This design was run with a modified .lib file in place of the original IHP SG13G2 PDK's. Gate delays, capacitances and power were changed (see the excerpt below), so these are not the results of the original IHP SG13G2. The PDK's .lef, .gds and wire RC files are unchanged.

**src/rtl/line_buffer_ctl_if.sv**
```systemverilog
// Line-buffer sequencer port bundle.
// Groups the scanline strobe, fetch-side controls, the fill handshake with the
// video DMA requester, and the write/read drive into the line_buffers pair.
//   slave  : seen by line_buffer_ctl (takes strobes and fill data, drives buffer controls)
//   master : seen by the environment (DMA requester, timing generator, buffers)
// Signals:
//   LINE_I, DOT_EN_I, CFG_LAST_I[AW], DSCAN_I, UNDERRUN_CLR_I   timing/config in
//   D_STB_I, D_DAT_I[DW] / D_REQ_O, D_ACK_O                     fill handshake
//   ODD_O, F_ADR_O[AW], S_ADR_O[AW], S_DAT_O[DW], S_WE_O        to line_buffers
//   UNDERRUN_O                                                  sticky status
interface line_buffer_ctl_if #(
    parameter int unsigned AW = 9,
    parameter int unsigned DW = 16
) ();
    logic          LINE_I;
    logic          DOT_EN_I;
    logic [AW-1:0] CFG_LAST_I;
    logic          DSCAN_I;
    logic          D_REQ_O;
    logic          D_STB_I;
    logic [DW-1:0] D_DAT_I;
    logic          D_ACK_O;
    logic          ODD_O;
    logic [AW-1:0] F_ADR_O;
    logic [AW-1:0] S_ADR_O;
    logic [DW-1:0] S_DAT_O;
    logic          S_WE_O;
    logic          UNDERRUN_O;
    logic          UNDERRUN_CLR_I;

    modport slave (
        input  LINE_I, DOT_EN_I, CFG_LAST_I, DSCAN_I,
        input  D_STB_I, D_DAT_I, UNDERRUN_CLR_I,
        output D_REQ_O, D_ACK_O, ODD_O, F_ADR_O,
        output S_ADR_O, S_DAT_O, S_WE_O, UNDERRUN_O
    );

    modport master (
        output LINE_I, DOT_EN_I, CFG_LAST_I, DSCAN_I,
        output D_STB_I, D_DAT_I, UNDERRUN_CLR_I,
        input  D_REQ_O, D_ACK_O, ODD_O, F_ADR_O,
        input  S_ADR_O, S_DAT_O, S_WE_O, UNDERRUN_O
    );
endinterface

```
**src/rtl/line_buffer_ctl.sv**
```systemverilog
// line_buffer_ctl: sequencer for the CGIA line_buffers pair.
// Chooses the displayed vs. filled buffer (ODD_O), walks the fetch address on
// the dot enable, and fills the back buffer from a STB/ACK word stream.
// Ports:
//   CLK_I    system clock, rising edge
//   RST_N_I  asynchronous active-low reset
//   bus      line_buffer_ctl_if.slave (see interface header for signal list)
// Build option:
//   LBCTL_DOUBLE_SCAN_EN  when defined, DSCAN_I=1 makes ODD_O flip on every
//                         second LINE_I; otherwise every LINE_I flips.
// Only D_ACK_O, S_WE_O and S_DAT_O are combinational; all other outputs are flops.
module line_buffer_ctl #(
    parameter int unsigned AW = 9,
    parameter int unsigned DW = 16
) (
    input  logic             CLK_I,
    input  logic             RST_N_I,
    line_buffer_ctl_if.slave bus
);

    typedef enum logic [1:0] {
        ST_IDLE = 2'd0,
        ST_FILL = 2'd1,
        ST_DONE = 2'd2
    } state_e;

    state_e        state_q, state_d;
    logic          odd_q, odd_d;
    logic [AW-1:0] f_adr_q, f_adr_d;
    logic [AW-1:0] s_adr_q, s_adr_d;
    logic [AW-1:0] last_q, last_d;
    logic          req_q, req_d;
    logic          underrun_q, underrun_d;

    logic          flip_c;
    logic          ack_c;
    logic          underrun_set_c;

`ifdef LBCTL_DOUBLE_SCAN_EN
    // Scan phase: only phase-0 lines flip while double scan is selected.
    logic phase_q, phase_d;

    always_comb begin
        phase_d = phase_q;
        if (!bus.DSCAN_I) begin
            phase_d = 1'b0;
        end else if (bus.LINE_I) begin
            phase_d = ~phase_q;
        end
    end

    always_ff @(posedge CLK_I or negedge RST_N_I) begin
        if (!RST_N_I) begin
            phase_q <= 1'b0;
        end else begin
            phase_q <= phase_d;
        end
    end

    assign flip_c = bus.LINE_I & (~bus.DSCAN_I | ~phase_q);
`else
    // Single scan: every scanline swaps the buffers; DSCAN_I has no effect.
    logic unused_dscan;
    assign unused_dscan = bus.DSCAN_I;
    assign flip_c       = bus.LINE_I;
`endif

    // A word is taken only while requesting, and never on a scanline strobe.
    assign ack_c = req_q & bus.D_STB_I & ~bus.LINE_I;

    // A flip that lands while the fill is still running is an underrun.
    assign underrun_set_c = flip_c & (state_q == ST_FILL);

    // Next-state, fill counter, fetch counter and status.
    always_comb begin
        state_d    = state_q;
        odd_d      = odd_q;
        f_adr_d    = f_adr_q;
        s_adr_d    = s_adr_q;
        last_d     = last_q;
        underrun_d = underrun_q;

        unique case (state_q)
            ST_IDLE: begin
                if (flip_c) begin
                    state_d = ST_FILL;
                end
            end
            ST_FILL: begin
                if (flip_c) begin
                    state_d = ST_FILL;
                end else if (ack_c && (s_adr_q == last_q)) begin
                    state_d = ST_DONE;
                end
            end
            ST_DONE: begin
                if (flip_c) begin
                    state_d = ST_FILL;
                end
            end
            default: begin
                state_d = ST_IDLE;
            end
        endcase

        // Buffer swap restarts the fill with the newly sampled line length.
        if (flip_c) begin
            odd_d   = ~odd_q;
            s_adr_d = '0;
            last_d  = bus.CFG_LAST_I;
        end else if (ack_c && (s_adr_q != last_q)) begin
            s_adr_d = AW'(s_adr_q + AW'(1));
        end

        // Fetch address: any LINE_I rewinds, otherwise saturate at last.
        if (bus.LINE_I) begin
            f_adr_d = '0;
        end else if (bus.DOT_EN_I && (f_adr_q < last_q)) begin
            f_adr_d = AW'(f_adr_q + AW'(1));
        end

        // Set has priority over clear.
        if (underrun_set_c) begin
            underrun_d = 1'b1;
        end else if (bus.UNDERRUN_CLR_I) begin
            underrun_d = 1'b0;
        end

        req_d = (state_d == ST_FILL);
    end

    // State register.
    always_ff @(posedge CLK_I or negedge RST_N_I) begin
        if (!RST_N_I) begin
            state_q    <= ST_IDLE;
            odd_q      <= 1'b0;
            f_adr_q    <= '0;
            s_adr_q    <= '0;
            last_q     <= '0;
            req_q      <= 1'b0;
            underrun_q <= 1'b0;
        end else begin
            state_q    <= state_d;
            odd_q      <= odd_d;
            f_adr_q    <= f_adr_d;
            s_adr_q    <= s_adr_d;
            last_q     <= last_d;
            req_q      <= req_d;
            underrun_q <= underrun_d;
        end
    end

    // Output drive.
    assign bus.D_REQ_O    = req_q;
    assign bus.D_ACK_O    = ack_c;
    assign bus.S_WE_O     = ack_c;
    assign bus.S_DAT_O    = DW'(bus.D_DAT_I);
    assign bus.S_ADR_O    = s_adr_q;
    assign bus.F_ADR_O    = f_adr_q;
    assign bus.ODD_O      = odd_q;
    assign bus.UNDERRUN_O = underrun_q;

endmodule

```
**src/flat_wrapper.sv**
```systemverilog
// flat-port wrapper written by rule: the top's interface ports become plain ports
module line_buffer_ctl_flat 
#(
    parameter int unsigned AW = 9,
    parameter int unsigned DW = 16
)
  (CLK_I, RST_N_I, bus_LINE_I, bus_DOT_EN_I, bus_CFG_LAST_I, bus_DSCAN_I, bus_D_STB_I, bus_D_DAT_I, bus_UNDERRUN_CLR_I, bus_D_REQ_O, bus_D_ACK_O, bus_ODD_O, bus_F_ADR_O, bus_S_ADR_O, bus_S_DAT_O, bus_S_WE_O, bus_UNDERRUN_O);
  line_buffer_ctl_if #(.AW(AW), .DW(DW)) bus_i ();
  input  logic CLK_I;
  input  logic RST_N_I;
  input wire logic [$bits(bus_i.LINE_I)-1:0] bus_LINE_I;
  input wire logic [$bits(bus_i.DOT_EN_I)-1:0] bus_DOT_EN_I;
  input wire logic [$bits(bus_i.CFG_LAST_I)-1:0] bus_CFG_LAST_I;
  input wire logic [$bits(bus_i.DSCAN_I)-1:0] bus_DSCAN_I;
  input wire logic [$bits(bus_i.D_STB_I)-1:0] bus_D_STB_I;
  input wire logic [$bits(bus_i.D_DAT_I)-1:0] bus_D_DAT_I;
  input wire logic [$bits(bus_i.UNDERRUN_CLR_I)-1:0] bus_UNDERRUN_CLR_I;
  output wire logic [$bits(bus_i.D_REQ_O)-1:0] bus_D_REQ_O;
  output wire logic [$bits(bus_i.D_ACK_O)-1:0] bus_D_ACK_O;
  output wire logic [$bits(bus_i.ODD_O)-1:0] bus_ODD_O;
  output wire logic [$bits(bus_i.F_ADR_O)-1:0] bus_F_ADR_O;
  output wire logic [$bits(bus_i.S_ADR_O)-1:0] bus_S_ADR_O;
  output wire logic [$bits(bus_i.S_DAT_O)-1:0] bus_S_DAT_O;
  output wire logic [$bits(bus_i.S_WE_O)-1:0] bus_S_WE_O;
  output wire logic [$bits(bus_i.UNDERRUN_O)-1:0] bus_UNDERRUN_O;
  assign bus_i.LINE_I = bus_LINE_I;
  assign bus_i.DOT_EN_I = bus_DOT_EN_I;
  assign bus_i.CFG_LAST_I = bus_CFG_LAST_I;
  assign bus_i.DSCAN_I = bus_DSCAN_I;
  assign bus_i.D_STB_I = bus_D_STB_I;
  assign bus_i.D_DAT_I = bus_D_DAT_I;
  assign bus_i.UNDERRUN_CLR_I = bus_UNDERRUN_CLR_I;
  assign bus_D_REQ_O = bus_i.D_REQ_O;
  assign bus_D_ACK_O = bus_i.D_ACK_O;
  assign bus_ODD_O = bus_i.ODD_O;
  assign bus_F_ADR_O = bus_i.F_ADR_O;
  assign bus_S_ADR_O = bus_i.S_ADR_O;
  assign bus_S_DAT_O = bus_i.S_DAT_O;
  assign bus_S_WE_O = bus_i.S_WE_O;
  assign bus_UNDERRUN_O = bus_i.UNDERRUN_O;
  line_buffer_ctl #(.AW(AW), .DW(DW)) u_core (.CLK_I(CLK_I), .RST_N_I(RST_N_I), .bus(bus_i));
endmodule
```
**config.mk**
```make
export PLATFORM = ihp-sg13g2
export DESIGN_NAME = line_buffer_ctl_flat
export DESIGN_NICKNAME = d
export VERILOG_FILES = /design/src/rtl/line_buffer_ctl_if.sv /design/src/rtl/line_buffer_ctl.sv /design/src/flat_wrapper.sv
export SDC_FILE = /design/constraint.sdc
export NUM_CORES = 1
export LEC_CHECK = 0
export BUFFER_PORTS_ARGS = -buffer_cell sg13g2_buf_4
export CAP_MARGIN = 30
export CORE_MARGIN = 30
export CORE_UTILIZATION = 45
export CTS_BUF_LIST = sg13g2_buf_16
export DETAILED_ROUTE_END_ITERATION = 6
export LIB_FILES = /design/modified/sg13g2_stdcell_typ_1p20V_25C.lib
export PLACE_DENSITY = 0.69
export SETUP_SLACK_MARGIN = 0.2
export SYNTH_ARGS = -nofsm -noshare
export SYNTH_HDL_FRONTEND = slang
export SYNTH_SLANG_ARGS = --single-unit
```
**constraint.sdc**
```tcl
create_clock -name CLK_I -period 3.05 [get_ports CLK_I]
set_input_delay 0.305 -clock CLK_I [delete_from_list [all_inputs] [get_ports CLK_I]]
set_output_delay 0.305 -clock CLK_I [all_outputs]
set_load 0.01 [all_outputs]
```
**ihp-sg13g2_excerpts/config.mk**
```make
# From ihp-sg13g2/config.mk (excerpt)
# The design's config.mk overrides what is set with ?=.
export DONT_USE_CELLS += \
sg13g2_lgcp_1 \
sg13g2_sighold \
sg13g2_slgcp_1 \
sg13g2_dfrbp_2
export IO_PLACER_V ?= Metal2
export IO_PLACER_H ?= Metal3
export CORE_MARGIN ?= 17.5
export PLACE_DENSITY ?= 0.65
export MIN_ROUTING_LAYER    ?= Metal2
export MAX_ROUTING_LAYER    ?= Metal5
```
**ihp-sg13g2_excerpts/tech.lef**
```lef
# From ihp-sg13g2/lef/sg13g2_tech.lef (excerpt)
LAYER Metal2
  TYPE ROUTING ;
  DIRECTION VERTICAL ;
  PITCH 0.48 ;
  WIDTH 0.20 ;
END Metal2
LAYER Metal3
  TYPE ROUTING ;
  DIRECTION HORIZONTAL ;
  PITCH 0.42 ;
  WIDTH 0.20 ;
END Metal3
LAYER Metal4
  TYPE ROUTING ;
  DIRECTION VERTICAL ;
  PITCH 0.48 ;
  WIDTH 0.20 ;
END Metal4
LAYER Metal5
  TYPE ROUTING ;
  DIRECTION HORIZONTAL ;
  PITCH 0.42 ;
  WIDTH 0.20 ;
END Metal5
# From ihp-sg13g2/lef/sg13g2_stdcell.lef (excerpt)
SITE CoreSite
  CLASS CORE ;
  SIZE 0.48 BY 3.78 ;
END CoreSite
```
**ihp-sg13g2_excerpts/setRC.tcl**
```tcl
# From ihp-sg13g2/setRC.tcl (excerpt)
# kohm/um and pF/um, for estimates until the routed wires are extracted.
set_layer_rc -layer Metal2 -resistance 2.53519E-03 -capacitance 1.69121E-04
set_layer_rc -layer Metal3 -resistance 1.54329E-03 -capacitance 1.82832E-04
set_layer_rc -layer Metal4 -resistance 6.31424E-04 -capacitance 1.66454E-04
set_layer_rc -layer Metal5 -resistance 6.84051E-04 -capacitance 8.57431E-05
set_wire_rc -signal -resistance 2.07259E-03 -capacitance 1.73072E-04
set_wire_rc -clock -resistance 2.48603E-03 -capacitance 1.44812E-04
```
**ihp-sg13g2_excerpts/modified/cells.lib**
```liberty
/* Modified .lib (not the original IHP SG13G2 values) */
/* Excerpt of the modified library that the flow read. Cells: for some kinds of gate, the type with
   the most total area after synthesis of the first run. Some cells of the worst setup path after
   synthesis of the first run are included. Delay tables are given for some arcs of that path, cut
   to the rows and columns near its slews and loads. Of an arc's conditions, only those that set its
   delay on the path are kept. Further tables are examples, with their first few index points only.
   Other cells, attributes and tables are omitted. */
/* /design/modified/sg13g2_stdcell_typ_1p20V_25C.lib (modified) */
library (sg13g2_stdcell_typ_1p20V_25C) {
  delay_model : table_lookup;
  capacitive_load_unit (1,pf);
  leakage_power_unit : "1pW";
  time_unit : "1ns";
  voltage_unit : "1V";
  input_threshold_pct_fall : 50;
  input_threshold_pct_rise : 50;
  nom_voltage : 1.2;
  output_threshold_pct_fall : 50;
  output_threshold_pct_rise : 50;
  slew_lower_threshold_pct_fall : 20;
  slew_lower_threshold_pct_rise : 20;
  slew_upper_threshold_pct_fall : 80;
  slew_upper_threshold_pct_rise : 80;
  power_lut_template (POWER_7x7ds1) {
    variable_1 : input_transition_time;
    variable_2 : total_output_net_capacitance;
  }
  lu_table_template (TIMING_DELAY_7x7ds1) {
    variable_1 : input_net_transition;
    variable_2 : total_output_net_capacitance;
  }
  power_lut_template (passive_POWER_7x1ds1) {
    variable_1 : input_transition_time;
  }
  cell (sg13g2_a21oi_1) {
    area : 9.072;
    cell_leakage_power : 95.0159;
    pin (Y) {
      direction : "output";
      function : "!((A1*A2)+B1)";
      max_capacitance : 0.3;
      timing () {
        related_pin : "A2";
        timing_sense : negative_unate;
        timing_type : combinational;
        cell_rise (TIMING_DELAY_7x7ds1) {
          index_1 ("0.174, 0.3294, 0.6408");
          index_2 ("0.001, 0.0234");
          values ( \
            "0.0971319, 0.240052", \
            "0.118689, 0.28766", \
            "0.145111, 0.364105" \
          );
        }
      }
    }
    pin (A1) {
      direction : "input";
      capacitance : 0.00289336;
    }
    pin (A2) {
      direction : "input";
      capacitance : 0.00292751;
    }
    pin (B1) {
      direction : "input";
      capacitance : 0.00276316;
    }
  }
  cell (sg13g2_and2_1) {
    area : 9.072;
    cell_leakage_power : 134.858;
    pin (X) {
      direction : "output";
      function : "(A*B)";
      max_capacitance : 0.3;
      timing () {
        related_pin : "A";
        timing_sense : positive_unate;
        timing_type : combinational;
        cell_rise (TIMING_DELAY_7x7ds1) {
          index_1 ("0.0186, 0.0966");
          index_2 ("0.001, 0.0234");
          values ( \
            "0.0742532, 0.151292", \
            "0.110306, 0.188434" \
          );
        }
      }
    }
    pin (A) {
      direction : "input";
      capacitance : 0.00294937;
    }
    pin (B) {
      direction : "input";
      capacitance : 0.0029419;
    }
  }
  cell (sg13g2_buf_1) {
    area : 7.2576;
    cell_leakage_power : 80.5314;
    pin (X) {
      direction : "output";
      function : "A";
      max_capacitance : 0.3;
      timing () {
        related_pin : "A";
        timing_sense : positive_unate;
        timing_type : combinational;
        cell_rise (TIMING_DELAY_7x7ds1) {
          index_1 ("0.0186, 0.0966");
          index_2 ("0.001, 0.0234");
          values ( \
            "0.0611321, 0.141837", \
            "0.102058, 0.18355" \
          );
        }
      }
    }
    pin (A) {
      direction : "input";
      capacitance : 0.00221812;
    }
  }
  cell (sg13g2_dfrbpq_1) {
    area : 48.9888;
    cell_leakage_power : 510.516;
    pin (Q) {
      direction : "output";
      function : "IQ";
      max_capacitance : 0.3;
      timing () {
        related_pin : "CLK";
        timing_sense : non_unate;
        timing_type : rising_edge;
        cell_fall (TIMING_DELAY_7x7ds1) {
          index_1 ("0.0186, 0.0966, 0.174");
          index_2 ("0.001, 0.0234, 0.039, 0.0648");
          values ( \
            "0.220628, 0.299039, 0.348535, 0.430228", \
            "0.274408, 0.353, 0.402692, 0.484342", \
            "0.310563, 0.389113, 0.438751, 0.520376" \
          );
        }
      }
    }
    pin (CLK) {
      direction : "input";
      capacitance : 0.00271429;
      internal_power () {
        rise_power (passive_POWER_7x1ds1) {
          index_1 ("0.0186, 0.0966, 0.174");
          values ( \
            "0.0082851, 0.00799537, 0.00801517" \
          );
        }
      }
    }
    pin (D) {
      direction : "input";
      capacitance : 0.00139123;
    }
    pin (RESET_B) {
      direction : "input";
      capacitance : 0.00498493;
    }
    ff (IQ,IQN) {
      clear : "RESET_B'";
      clocked_on : "CLK";
      next_state : "D";
    }
  }
  cell (sg13g2_inv_1) {
    area : 5.4432;
    cell_leakage_power : 64.8933;
    pin (Y) {
      direction : "output";
      function : "!(A)";
      max_capacitance : 0.3;
      timing () {
        related_pin : "A";
        timing_sense : negative_unate;
        timing_type : combinational;
        cell_rise (TIMING_DELAY_7x7ds1) {
          index_1 ("0.0186, 0.0966");
          index_2 ("0.001, 0.0234, 0.039");
          values ( \
            "0.0333148, 0.137533, 0.207582", \
            "0.0645301, 0.206354, 0.279194" \
          );
        }
      }
    }
    pin (A) {
      direction : "input";
      capacitance : 0.00295347;
    }
  }
  cell (sg13g2_mux2_1) {
    area : 18.144;
    cell_leakage_power : 187.218;
    pin (X) {
      direction : "output";
      function : "(!S*A0)+(S*A1)";
      max_capacitance : 0.3;
      timing () {
        related_pin : "S";
        timing_sense : negative_unate;
        timing_type : combinational;
        when : "(A0 * !A1)";
        cell_fall (TIMING_DELAY_7x7ds1) {
          index_1 ("0.0186, 0.0966, 0.174, 0.3294");
          index_2 ("0.001, 0.0234, 0.039");
          values ( \
            "0.187119, 0.276323, 0.325095", \
            "0.232189, 0.321296, 0.370232", \
            "0.260909, 0.349857, 0.398994", \
            "0.302106, 0.39118, 0.440182" \
          );
        }
      }
      internal_power () {
        related_pin : "S";
        rise_power (POWER_7x7ds1) {
          index_1 ("0.0186, 0.0966, 0.174");
          index_2 ("0.001, 0.0234, 0.039");
          values ( \
            "0.00825986, 0.00860621, 0.00863123", \
            "0.00817674, 0.00850552, 0.00855867", \
            "0.00814835, 0.0084127, 0.00846876" \
          );
        }
      }
    }
    pin (A0) {
      direction : "input";
      capacitance : 0.00261372;
    }
    pin (A1) {
      direction : "input";
      capacitance : 0.00271153;
    }
    pin (S) {
      direction : "input";
      capacitance : 0.00474729;
    }
  }
  cell (sg13g2_nand2_1) {
    area : 7.2576;
    cell_leakage_power : 71.4961;
    pin (Y) {
      direction : "output";
      function : "!(A*B)";
      max_capacitance : 0.3;
    }
    pin (A) {
      direction : "input";
      capacitance : 0.00369399;
    }
    pin (B) {
      direction : "input";
      capacitance : 0.00381199;
    }
  }
  cell (sg13g2_nand4_1) {
    area : 10.8864;
    pin (Y) {
      direction : "output";
      function : "!(A*B*C*D)";
      max_capacitance : 0.3;
      timing () {
        related_pin : "B";
        timing_sense : negative_unate;
        timing_type : combinational;
        cell_fall (TIMING_DELAY_7x7ds1) {
          index_1 ("0.0186, 0.0966");
          index_2 ("0.001, 0.0234");
          values ( \
            "0.108971, 0.381273", \
            "0.14857, 0.430274" \
          );
        }
      }
    }
    pin (A) {
      direction : "input";
      capacitance : 0.00367492;
    }
    pin (B) {
      direction : "input";
      capacitance : 0.00385324;
    }
    pin (C) {
      direction : "input";
      capacitance : 0.00387721;
    }
    pin (D) {
      direction : "input";
      capacitance : 0.00383916;
    }
  }
  cell (sg13g2_nor2_1) {
    area : 7.2576;
    cell_leakage_power : 82.0943;
    pin (Y) {
      direction : "output";
      function : "!(A+B)";
      max_capacitance : 0.3;
      timing () {
        related_pin : "A";
        timing_sense : negative_unate;
        timing_type : combinational;
        cell_rise (TIMING_DELAY_7x7ds1) {
          index_1 ("0.0186, 0.0966");
          index_2 ("0.001, 0.0234");
          values ( \
            "0.0444648, 0.183292", \
            "0.0695472, 0.216282" \
          );
        }
      }
      internal_power () {
        related_pin : "B";
        rise_power (POWER_7x7ds1) {
          index_1 ("0.0186, 0.0966");
          index_2 ("0.001, 0.0234");
          values ( \
            "0.00203968, 0.00242118", \
            "0.00196351, 0.00218989" \
          );
        }
      }
    }
    pin (A) {
      direction : "input";
      capacitance : 0.00340556;
    }
    pin (B) {
      direction : "input";
      capacitance : 0.00326935;
    }
  }
  cell (sg13g2_o21ai_1) {
    area : 9.072;
    cell_leakage_power : 89.9144;
    pin (Y) {
      direction : "output";
      function : "!((A1+A2)*B1)";
      max_capacitance : 0.3;
      timing () {
        related_pin : "A2";
        timing_sense : negative_unate;
        timing_type : combinational;
        cell_rise (TIMING_DELAY_7x7ds1) {
          index_1 ("0.0186, 0.0966");
          index_2 ("0.001, 0.0234, 0.039");
          values ( \
            "0.0608232, 0.225019, 0.336685", \
            "0.0914133, 0.262072, 0.374105" \
          );
        }
      }
      timing () {
        related_pin : "B1";
        timing_sense : negative_unate;
        timing_type : combinational;
        when : "(!A1 * A2)";
        cell_rise (TIMING_DELAY_7x7ds1) {
          index_1 ("0.0186, 0.0966");
          index_2 ("0.001, 0.0234, 0.039");
          values ( \
            "0.0272598, 0.108018, 0.162397", \
            "0.0519917, 0.153146, 0.208708" \
          );
        }
      }
    }
    pin (A1) {
      direction : "input";
      capacitance : 0.0034727;
    }
    pin (A2) {
      direction : "input";
      capacitance : 0.00344082;
    }
    pin (B1) {
      direction : "input";
      capacitance : 0.00330592;
    }
  }
  cell (sg13g2_xnor2_1) {
    area : 14.5152;
    cell_leakage_power : 128.546;
    pin (Y) {
      direction : "output";
      function : "!(A^B)";
      max_capacitance : 0.3;
      timing () {
        related_pin : "A";
        timing_sense : non_unate;
        timing_type : combinational;
        cell_rise (TIMING_DELAY_7x7ds1) {
          index_1 ("0.0186, 0.0966, 0.174");
          index_2 ("0.001, 0.0234, 0.039");
          values ( \
            "0.0739787, 0.253524, 0.375832", \
            "0.111435, 0.297273, 0.420075", \
            "0.134704, 0.335059, 0.458922" \
          );
        }
      }
    }
    pin (A) {
      direction : "input";
      capacitance : 0.0062964;
    }
    pin (B) {
      direction : "input";
      capacitance : 0.00569891;
    }
  }
}
```
# results with the modified .lib
======== Word-level counts from Yosys, hierarchy flattened ========
Index checks and enable logic that the tools add are counted.
storage, ports and cells
  flip-flop bits (word level) ............. 32
  bits of input ports ..................... 32
  output and inout bits ................... 39
cells by class
  $add $sub $neg .......................... 2
  $lt $le $gt $ge ......................... 1
  equality and inequality tests ........... 5
  mux-type cells .......................... 10
  bitwise logic cells ..................... 5
  reduce and logical (&&, ||, !) cells .... 8
operator list
  operator             number
  $mux 9               4
  $add 9x1->9 const B  2
  $eq 9x9->1           1
  $lt 9x9->1           1
  $ne 9x9->1           1
  $mux 2               3
  $reduce_bool 2->1    3
  $eq 2x1->1 const B   2
  $pmux 2 s2           1
  $and 1x1->1          3
  $logic_and 1x1->1    3
  $eq 2x2->1 const B   1
  $logic_not 2->1      1
  $mux 1               2
  $not 1->1            2
  $reduce_or 2->1      1

======== Longest topological paths before layout ========
Gate-level depths: netlist of the first run.
  depth after elaboration ................. 7
  gate-level depth with buffers ........... 8
  gate-level depth less buffers ........... 7

======== Least setup slack after synthesis of the first run ========
OpenSTA, ideal clock, no wires.
  path kind ............................... flip-flop to flip-flop
  start point ............................. register u_core.f_adr_q[2], in the netlist u_core.bus.F_ADR_O[2]
  end point ............................... register u_core.f_adr_q[3], in the netlist u_core.bus.F_ADR_O[3]
  setup time .............................. 0.180 ns
  arrival ................................. 1.536 ns
  data required time ...................... 2.870 ns
  slack ................................... 1.334 ns
  stages on the path, launching flop included .. 8
  buffers on the path ..................... 0
  period minus slack after synthesis ...... 1.716 ns
  path through ............................ dfrbpq_1 -> nand2b_1 -> o21ai_1 -> a22oi_1 -> o21ai_1 -> nand4_1 -> a21oi_1 -> mux2_1
on the way
  cells in the longest elaborated chain, start to end .. 3
  elaborated cells on any way between the ends .. 6
  classes of those cells .................. add/sub (1); order compare (1); mux (2); reduce/logical (2)
RTL lines
  item                                                RTL line                                        source
  from (decl)                                         line_buffer_ctl.sv:29                           logic [AW-1:0] f_adr_q, f_adr_d;
  from (signal assigned)                              line_buffer_ctl.sv:145                          f_adr_q <= f_adr_d;
  $add 9x1->9 / $lt 9x9->1 (equally long branches)    line_buffer_ctl.sv:119, line_buffer_ctl.sv:118
  $mux 9 / $logic_and 1x1->1 (equally long branches)  line_buffer_ctl.sv:118                          end else if (bus.DOT_EN_I && (f_adr_q < last_q)) begin
  $mux 9 / $reduce_bool 2->1 (equally long branches)  -
Several ways; a longest one is shown, not always the timed one. The select of a mux whose other input is x is not followed.
A chain may end at the register's enable or synchronous reset.

======== Final worst setup path of the first run ========
  start point ............................. register u_core.f_adr_q[2], in the netlist u_core.bus.F_ADR_O[2]
  end point ............................... register u_core.f_adr_q[1], in the netlist u_core.bus.F_ADR_O[1]
on the way
  cells in the longest elaborated chain, start to end .. 3
RTL lines
  item                         RTL line
  $lt 9x9->1                   line_buffer_ctl.sv:118
  $logic_and 1x1->1            line_buffer_ctl.sv:118
  $reduce_bool 2->1 (no line)  -
Every way passes these cells.

======== Cells and area after synthesis of the first run, for the excerpt's cell types ========
instances and area
  cell              number  area (sq um)
  dfrbpq_1          31      1,518.7
  mux2_1            9       163.3
  nor2_1            22      159.7
  xnor2_1           11      159.7
  buf_1             20      145.2
  nand2_1           18      130.6
  o21ai_1           12      108.9
  a21oi_1           8       72.6
  inv_1             11      59.9
  and2_1            6       54.4
  nand4_1           5       54.4
  other types (15)  47      571.5
  total             200     3,198.7

======== Worst setup path after synthesis of the first run, arc by arc ========
OpenSTA, ideal clock, no wires.
start of the path
  path kind ............................... flip-flop to flip-flop
  clock arrival at the launching flip-flop .. 0.0000 ns
arcs
  cell      pins      edge in and out  slew at the input (ns)  fanout  load capacitance (pF)  cell delay (ns)  output arrival (ns)
  dfrbpq_1  CLK -> Q  rise -> fall     0.0000                  8       0.0316                 0.3122           0.3122
  nand2b_1  A_N -> Y  fall -> fall     0.1474                  2       0.0069                 0.2043           0.5165
  o21ai_1   A2 -> Y   fall -> rise     0.0922                  1       0.0030                 0.1046           0.6210
  a22oi_1   B2 -> Y   rise -> fall     0.0813                  2       0.0064                 0.0784           0.6995
  o21ai_1   B1 -> Y   fall -> rise     0.0744                  1       0.0040                 0.0576           0.7571
  nand4_1   B -> Y    rise -> fall     0.0822                  6       0.0207                 0.3876           1.1447
  a21oi_1   A2 -> Y   fall -> rise     0.3938                  1       0.0048                 0.1545           1.2992
  mux2_1    S -> X    rise -> fall     0.1050                  1       0.0014                 0.2369           1.5362
end of the path
  arrival ................................. 1.5362 ns
  data required time ...................... 2.8701 ns
  slack ................................... 1.3339 ns

# results with the modified .lib
==> results by group, run 1 <==
Timing
  – RSZ-0062 raised after global routing: false
  – Max Freq: 0.512 GHz
  – Skew final: 0.00401 ns
  – Fin Setup TNS: 0 ns
  – Tcrit/Tclk final: 0.641
  – Fin crit period: 1.95 ns
  – Slew HR: 0.801
  – Final setup vio count: 0
  – Final Slew Violations: 0
  – Max-fanout violation count: 0
  – Measured slew at the worst slew-check pin: 0.500 ns
  – Final hold vios: 0

Critical path
  – Startpoint types: flop
  – Arrival @ worst endpoint: 1.97 ns
  – Worst Path Max Fanout: 8
  – WS Path Type: reg -> reg
  – Critical Path RT: 3.07 ns
  – Reg2reg end: u_core.bus.F_ADR_O[1]
  – R2R Setup Slk: roughly 1.1 ns
  – Worst r2r path cells: 7
  – R2r startpoint: u_core.bus.F_ADR_O[2]
  – Setup crit end kind: flop

Global routing
  – Vias in the first global route: 1379
  – Metal3 usage: 0.0671
  – Busiest metal layer after global routing: Metal2
  – Largest net degree at the start of global routing: 9
  – GRT Total Usage: 0.0390
  – Metal2 GRT Util: 0.0907
  – GR Overflow Total: 0
  – First-pass GRT wire length: 8910 µm
  – GR Util Metal4: 0.000637
  – Number of antenna violations at the first check in global routing: 0

Placed design
  – RD Place Congestion: between 0.4 and 0.5
  – Hpwl dp: 4680 µm
  – I/O Buffers: 37

Floorplan
  – Io pins: 71
  – Cell Rows: 22
  – Die height: 144 µm
  – Full die area: 20800 µm²
  – Initial Utilization: 0.458
  – TAP cells: 0
  – Core region area: ~7000 µm²
  – DIE WIDTH: 144 µm

Clock network
  – Skew-Pair Late Insertion Delay: 0.20 ns
  – Clk pin slew, worst setup/hold paths: 0.02 ns
  – Post-CTS Setup Bufs: 0
  – CTS H-tree lvls: 3
  – Hold Buf Count CTS: 0
  – CTS buffer count: 9
  – CTS tree: done
  – CTS max path bufs: 2
  – Root Driver: buf_16
  – Clk sink count: 31
  – Resized Gates After CTS: 0

Synth
  – Synth Flop Type: dfrbpq_1
  – Cell area after synthesis: around 3200 µm²
  – Post-synth top cells: 31 x dfrbpq_1, 22 x nor2_1, 20 x buf_1, 18 x nand2_1, 12 x o21ai_1
  – Fraction of the mapped netlist area in compound gates: 0.0845
  – Post-Syn Area per Cell: 16.0 µm²
  – Syn Nets: 232
  – Gate Count Post-Synth: 200
  – XOR/XNOR Fraction of Synth Area: 0.0953
  – Top cell type's share of synthesized area: 0.475
  – Most common cell in the synthesized netlist: dfrbpq_1
  – FF+latch count, synth: 31
  – Top cells by area, synth: dfrbpq_1 47%, mux2_1 5.1%, nor2_1 5.0%
  – Synth unique cells: 26
  – Multiplexer share of the synthesized area: 0.0511
  – Simple-gate share of the synthesized area: 0.209
  – Sequential share of the synthesized area: 0.475
  – Largest area contributor in the netlist: dfrbpq_1
  – Largest family of logic cells by synthesized area: simple AND/OR/NAND/NOR gates
  – Ys Warns: 1

Route
  – Avg WL per Cell: roughly 25 µm
  – Remaining DRCs: 0
  – DR iter-0 viols: 45
  – Avg Vias per Cell: 5.52
  – Final ANT Viol Nets: 0
  – Vias after detailed routing: 1298
  – Routed WL: 5800 µm
  – DR pass1 iterations: 4

Job
  – Max_cap viols: 0

Cells and area
  – Ant diodes: 0
  – Synthesis-to-layout area growth: 25.8%
  – Reg area: 1520 µm²
  – Share of cells above drive strength 1: 0.209
  – Footprint of the multi-input gates: 1410 µm²
  – FILL cells: 393
  – # nets final: 268

Min path
  – Hold path endpoint: u_core.bus.UNDERRUN_O
  – Hold WC Path Type: in -> reg
  – Hold depth: 2
  – Worst Hold Launch: bus_UNDERRUN_CLR_I

Power
  – VDD IR max: 1760 µV
  – Total power: approximately 0.00095 W
  – Leak: 178 nW
  – Power Dens Cells: 236 nW/µm²

Status
  – Status: finished, final reports clean
==> metrics by stage <==
stage | instances | util | setup slack, ns | instance area (µm²) | hold slack [ns]
detailed placement | 225 | 0.517 | 1.12 | 3610 | 0.390
finish | 235 | 0.576 | 1.10 | 4020 | 0.302
global route | 235 | 0.576 | 0.923 | 4020 | 0.310
global placement | 225 | 0.517 | 1.10 | 3610 | 0.387
CTS | 235 | 0.576 | 1.09 | 4020 | 0.298
floorplan | 200 | - | 1.33 | 3200 | 0.382
==> cells in the final DEF (no fill, tap or decap), types with 3 or more instances in the layout <==
| cell | instances |
|---|---|
| xor2_1 | 10 |
| and2_1 | 6 |
| nand4_1 | 5 |
| buf_4 | 37 |
| buf_1 | 12 |
| xnor2_1 | 11 |
| o21ai_1 | 12 |
| mux2_1 | 9 |
| nor2_1 | 22 |
| nand2b_1 | 6 |
| nand2_1 | 18 |
| a21oi_1 | 8 |
| nor2b_1 | 9 |
| a21o_1 | 3 |
| nand3_1 | 5 |
| buf_16 | 9 |
| dfrbpq_1 | 31 |
| inv_1 | 12 |
==> layer usage <==
layer | up-vias | routed length [µm] | share of wire
Metal5 | - | 0 | 0
Metal4 | 0 | 18 | 0.0031
Metal3 | 8 | 2600 | 0.45
Metal2 | 549 | 3190 | 0.55
Metal1 | 741 | - | -
==> flip-flops by register name, summed over array words and instances (netlist names) <==
signal                 count
u_core.state_q             2
u_core.bus.F_ADR_O         9
u_core.bus.S_ADR_O         9
u_core.bus.UNDERRUN_O      1
u_core.last_q              9
u_core.bus.ODD_O           1
==> worst max-delay path: stages, from the launching register on <==
cell,delay (ns)
dfrbpq_1,0.34
nand2b_1,0.22
o21ai_1,0.12
a22oi_1,0.10
o21ai_1,0.07
nand4_1,0.48
a21oi_2,0.19
mux2_1,0.26
==> cell families after synthesis <==
group / count (synthesis)
mux: 9
xor+xnor: 21
buf+inv: 35
flops: 31
compound gates: 27
simple gates: 77
==> area by class of cell <==
type / count / area share
flip-flops and latches: 31 / 0.377
multi-input cells: 134 / 0.350
repair buffers: 49 / 0.155
clock buffers: 9 / 0.101
inverters: 11 / 0.0149
clock inverters: 1 / 0.00135
==> worst max-delay path by stage <==
stage / from / end / slack [ns] / cells after the start
2_1_floorplan: u_core.bus.F_ADR_O[2] / u_core.bus.F_ADR_O[3] / 1.33 / 7
3_3_place_gp: u_core.last_q[8] / u_core.bus.F_ADR_O[1] / 1.10 / 7
3_5_place_dp: u_core.bus.F_ADR_O[2] / u_core.bus.F_ADR_O[2] / 1.12 / 7
4_1_cts: u_core.last_q[8] / u_core.bus.F_ADR_O[1] / 1.09 / 7
5_1_grt: u_core.last_q[8] / u_core.bus.F_ADR_O[2] / 0.92 / 7
6_report: u_core.bus.F_ADR_O[2] / u_core.bus.F_ADR_O[1] / 1.10 / 7
==> where the power goes <==
group / internal, W / total [W] / switching, W
Clock: 0.000278 / 0.000417 / 0.000139
Sequential: 0.000433 / 0.000449 / 0.0000161
Combinational: 0.0000388 / 0.0000859 / 0.0000471
Total: 0.000749 / 0.000952 / 0.000202
Note: power is estimated with default switching activity, not from simulation.
==> run 2: changes to the inputs <==
==> constraint.sdc (replaced) <==
create_clock -name CLK_I -period 1.8 [get_ports CLK_I]
set_input_delay 0.18 -clock CLK_I [delete_from_list [all_inputs] [get_ports CLK_I]]
set_output_delay 0.18 -clock CLK_I [all_outputs]
set_load 0.01 [all_outputs]
# results with the modified .lib
==> run 2 against run 1 <==
Net effect: combinational power up 100%; clock power grew 77%; core utilization increased by 5.6 points; critical path type unchanged.
==> results by group, run 2 (synthesis results as in run 1) <==
Global routing
  – GR Util Metal4: 0.00127
  – Busiest metal layer after global routing: Metal2
  – Vias in the first global route: 1505
  – GR Overflow Total: 0
  – Number of antenna violations at the first check in global routing: 0
  – Largest net degree at the start of global routing: 9
  – Metal2 GRT Util: 0.113
  – Metal3 usage: 0.0684
  – GRT Total Usage: 0.0444
  – First-pass GRT wire length: around 10000 µm

Power
  – Power Dens Cells: ~380 nW/µm²
  – VDD IR max: 4250 µV
  – Clk pwr share: 0.441
  – Leak: 164 nW
  – Net switching power: 0.000379 W
  – Switching share of total power: 0.227
  – Seq pwr share: 0.456
  – Comb power frac: 0.103
  – Internal: 0.00129 W

Job
  – Max_cap viols: 0

Route
  – Avg WL per Cell: 25.2 µm
  – Remaining DRCs: 0
  – Final ANT Viol Nets: 0
  – DR iter-0 viols: 76
  – Avg Vias per Cell: 5.39
  – Routed WL: 6930 µm
  – DR pass1 iterations: 4
  – Vias after detailed routing: approximately 1500

Placed design
  – Place WS: roughly 0.027 ns
  – I/O Buffers: 37
  – RD Place Congestion: 0.499
  – Hpwl dp: roughly 5000 µm

Clock network
  – CTS tree: done
  – CTS H-tree lvls: 3
  – CTS buffer count: 9
  – Root Driver: buf_16
  – CTS max path bufs: 2
  – Clk pin slew, worst setup/hold paths: roughly 0.03 ns
  – Clk sink count: 31
  – Skew-Pair Late Insertion Delay: 0.20 ns

Floorplan
  – Io pins: just over 70
  – Die height: between 100 and 150 µm
  – Initial Utilization: 0.458
  – Full die area: between 20000 and 25000 µm²
  – DIE WIDTH: 144 µm
  – Core region area: 6990 µm²
  – TAP cells: 0
  – Cell Rows: 22

Timing
  – Final hold vios: 0
  – Max Freq: 0.587 GHz
  – Max-fanout violation count: 0
  – Min Hold Slack: 0.178 ns
  – Final Slew Violations: 0
  – Measured slew at the worst slew-check pin: 0.309 ns
  – Skew final: 0.00248 ns
  – Slew HR: 0.877
  – Tcrit/Tclk final: 0.946
  – Final setup vio count: 0
  – RSZ-0062 raised after global routing: true
  – Fin crit period: 1.70 ns
  – Final worst setup slack: 0.0970 ns

Critical path
  – Arrival @ worst endpoint: between 1.5 and 2 ns
  – Worst Path Max Fanout: 7
  – Setup crit end kind: flop
  – Critical Path RT: 1.82 ns
  – WS Path Type: reg -> reg
  – R2r startpoint: u_core.bus.S_ADR_O[0]
  – CP Launch Point: u_core.bus.S_ADR_O[0]
  – Startpoint types: flop

Min path
  – Hold WC Path Type: in -> reg
  – Worst Hold Launch: bus_UNDERRUN_CLR_I

Cells and area
  – Final core occ: 0.632
  – Footprint of the multi-input gates: 1460 µm²
  – Reg area: 1550 µm²
  – FILL cells: 355
  – Ant diodes: 0
  – Synthesis-to-layout area growth: 38.1%
  – Share of cells above drive strength 1: 0.335
  – Most common cell after layout, fill and taps aside: buf_1
  – # nets final: between 300 and 400
  – Highest-count cells in the layout ignoring fill and taps: 38 x buf_1, 37 x buf_4, 20 x nor2_1, 19 x dfrbpq_2

Status
  – Status: finished, final reports clean
[run 2: area by class of cell]
class / instances / share of cell area
Inverter: 11 / 0.0148
Sequential cell: 31 / 0.352
Multi-Input combinational cell: 134 / 0.331
Clock inverter: 6 / 0.00740
Timing Repair Buffer: 84 / 0.203
Clock buffer: 9 / 0.0924
[run 2: timing repair]
action / in CTS / in global routing
endpoints found under the setup margin: 16 / 20
setup buffers: 15 / 7
hold endpoints to repair: 0 / 0
hold buffers: 0 / 0
pin swaps: 14 / 9
resized for setup: 15 / 21
[run 2: power by group through the flow]
stage / clock network (W) / registers, W / logic [W]
6_report: 0.000737 / 0.000762 / 0.000172
5_1_grt: 0.000777 / 0.000765 / 0.000191
4_1_cts: 0.000750 / 0.000761 / 0.000166
3_5_place_dp: 0 / 0.000766 / 0.000152
3_3_place_gp: 0 / 0.000765 / 0.000150
2_1_floorplan: 0 / 0.000767 / 0.0000929
[run 2: critical path, stage by stage, from the launching register on]
cell and delay (ns):
dfrbpq_2 0.27, buf_1 0.12, nand3_1 0.26, nor3_2 0.29, nand4_1 0.29, xor2_1 0.21, nor2_1 0.08
[run 2: metrics by stage]
step / setup TNS (ns) / std cells / total power [W] / cell area (µm²)
after floorplan: 0 / 200 / 0.000859 / 3210
after global placement: 0 / 238 / 0.000915 / 3720
after detailed placement: 0 / 238 / 0.000918 / 3720
after CTS: 0 / 268 / 0.00168 / 4300
after global routing: -0.0601 / 275 / 0.00173 / 4420
final: 0 / 275 / 0.00167 / 4420
[run 2: final timing paths]
kind	endpoint	slack [ns]	depth (start not counted)
setup / recovery	u_core.bus.S_ADR_O[8]	0.1	6
hold / removal	u_core.bus.UNDERRUN_O	0.18	2
setup reg to reg	u_core.bus.S_ADR_O[8]	0.1	6
hold reg to reg	u_core.bus.ODD_O	0.41	1
max in group asynchronous	u_core.last_q[2]	1.11	2
min in group asynchronous	u_core.bus.S_ADR_O[6]	0.26	1
[run 2: routing by layer]
| metal | wire length, µm | part of all wire |
|---|---|---|
| Metal5 | 0 | 0 |
| Metal3 | 2900 | 0.42 |
| Metal2 | 3940 | 0.57 |
| Metal4 | 91 | 0.013 |
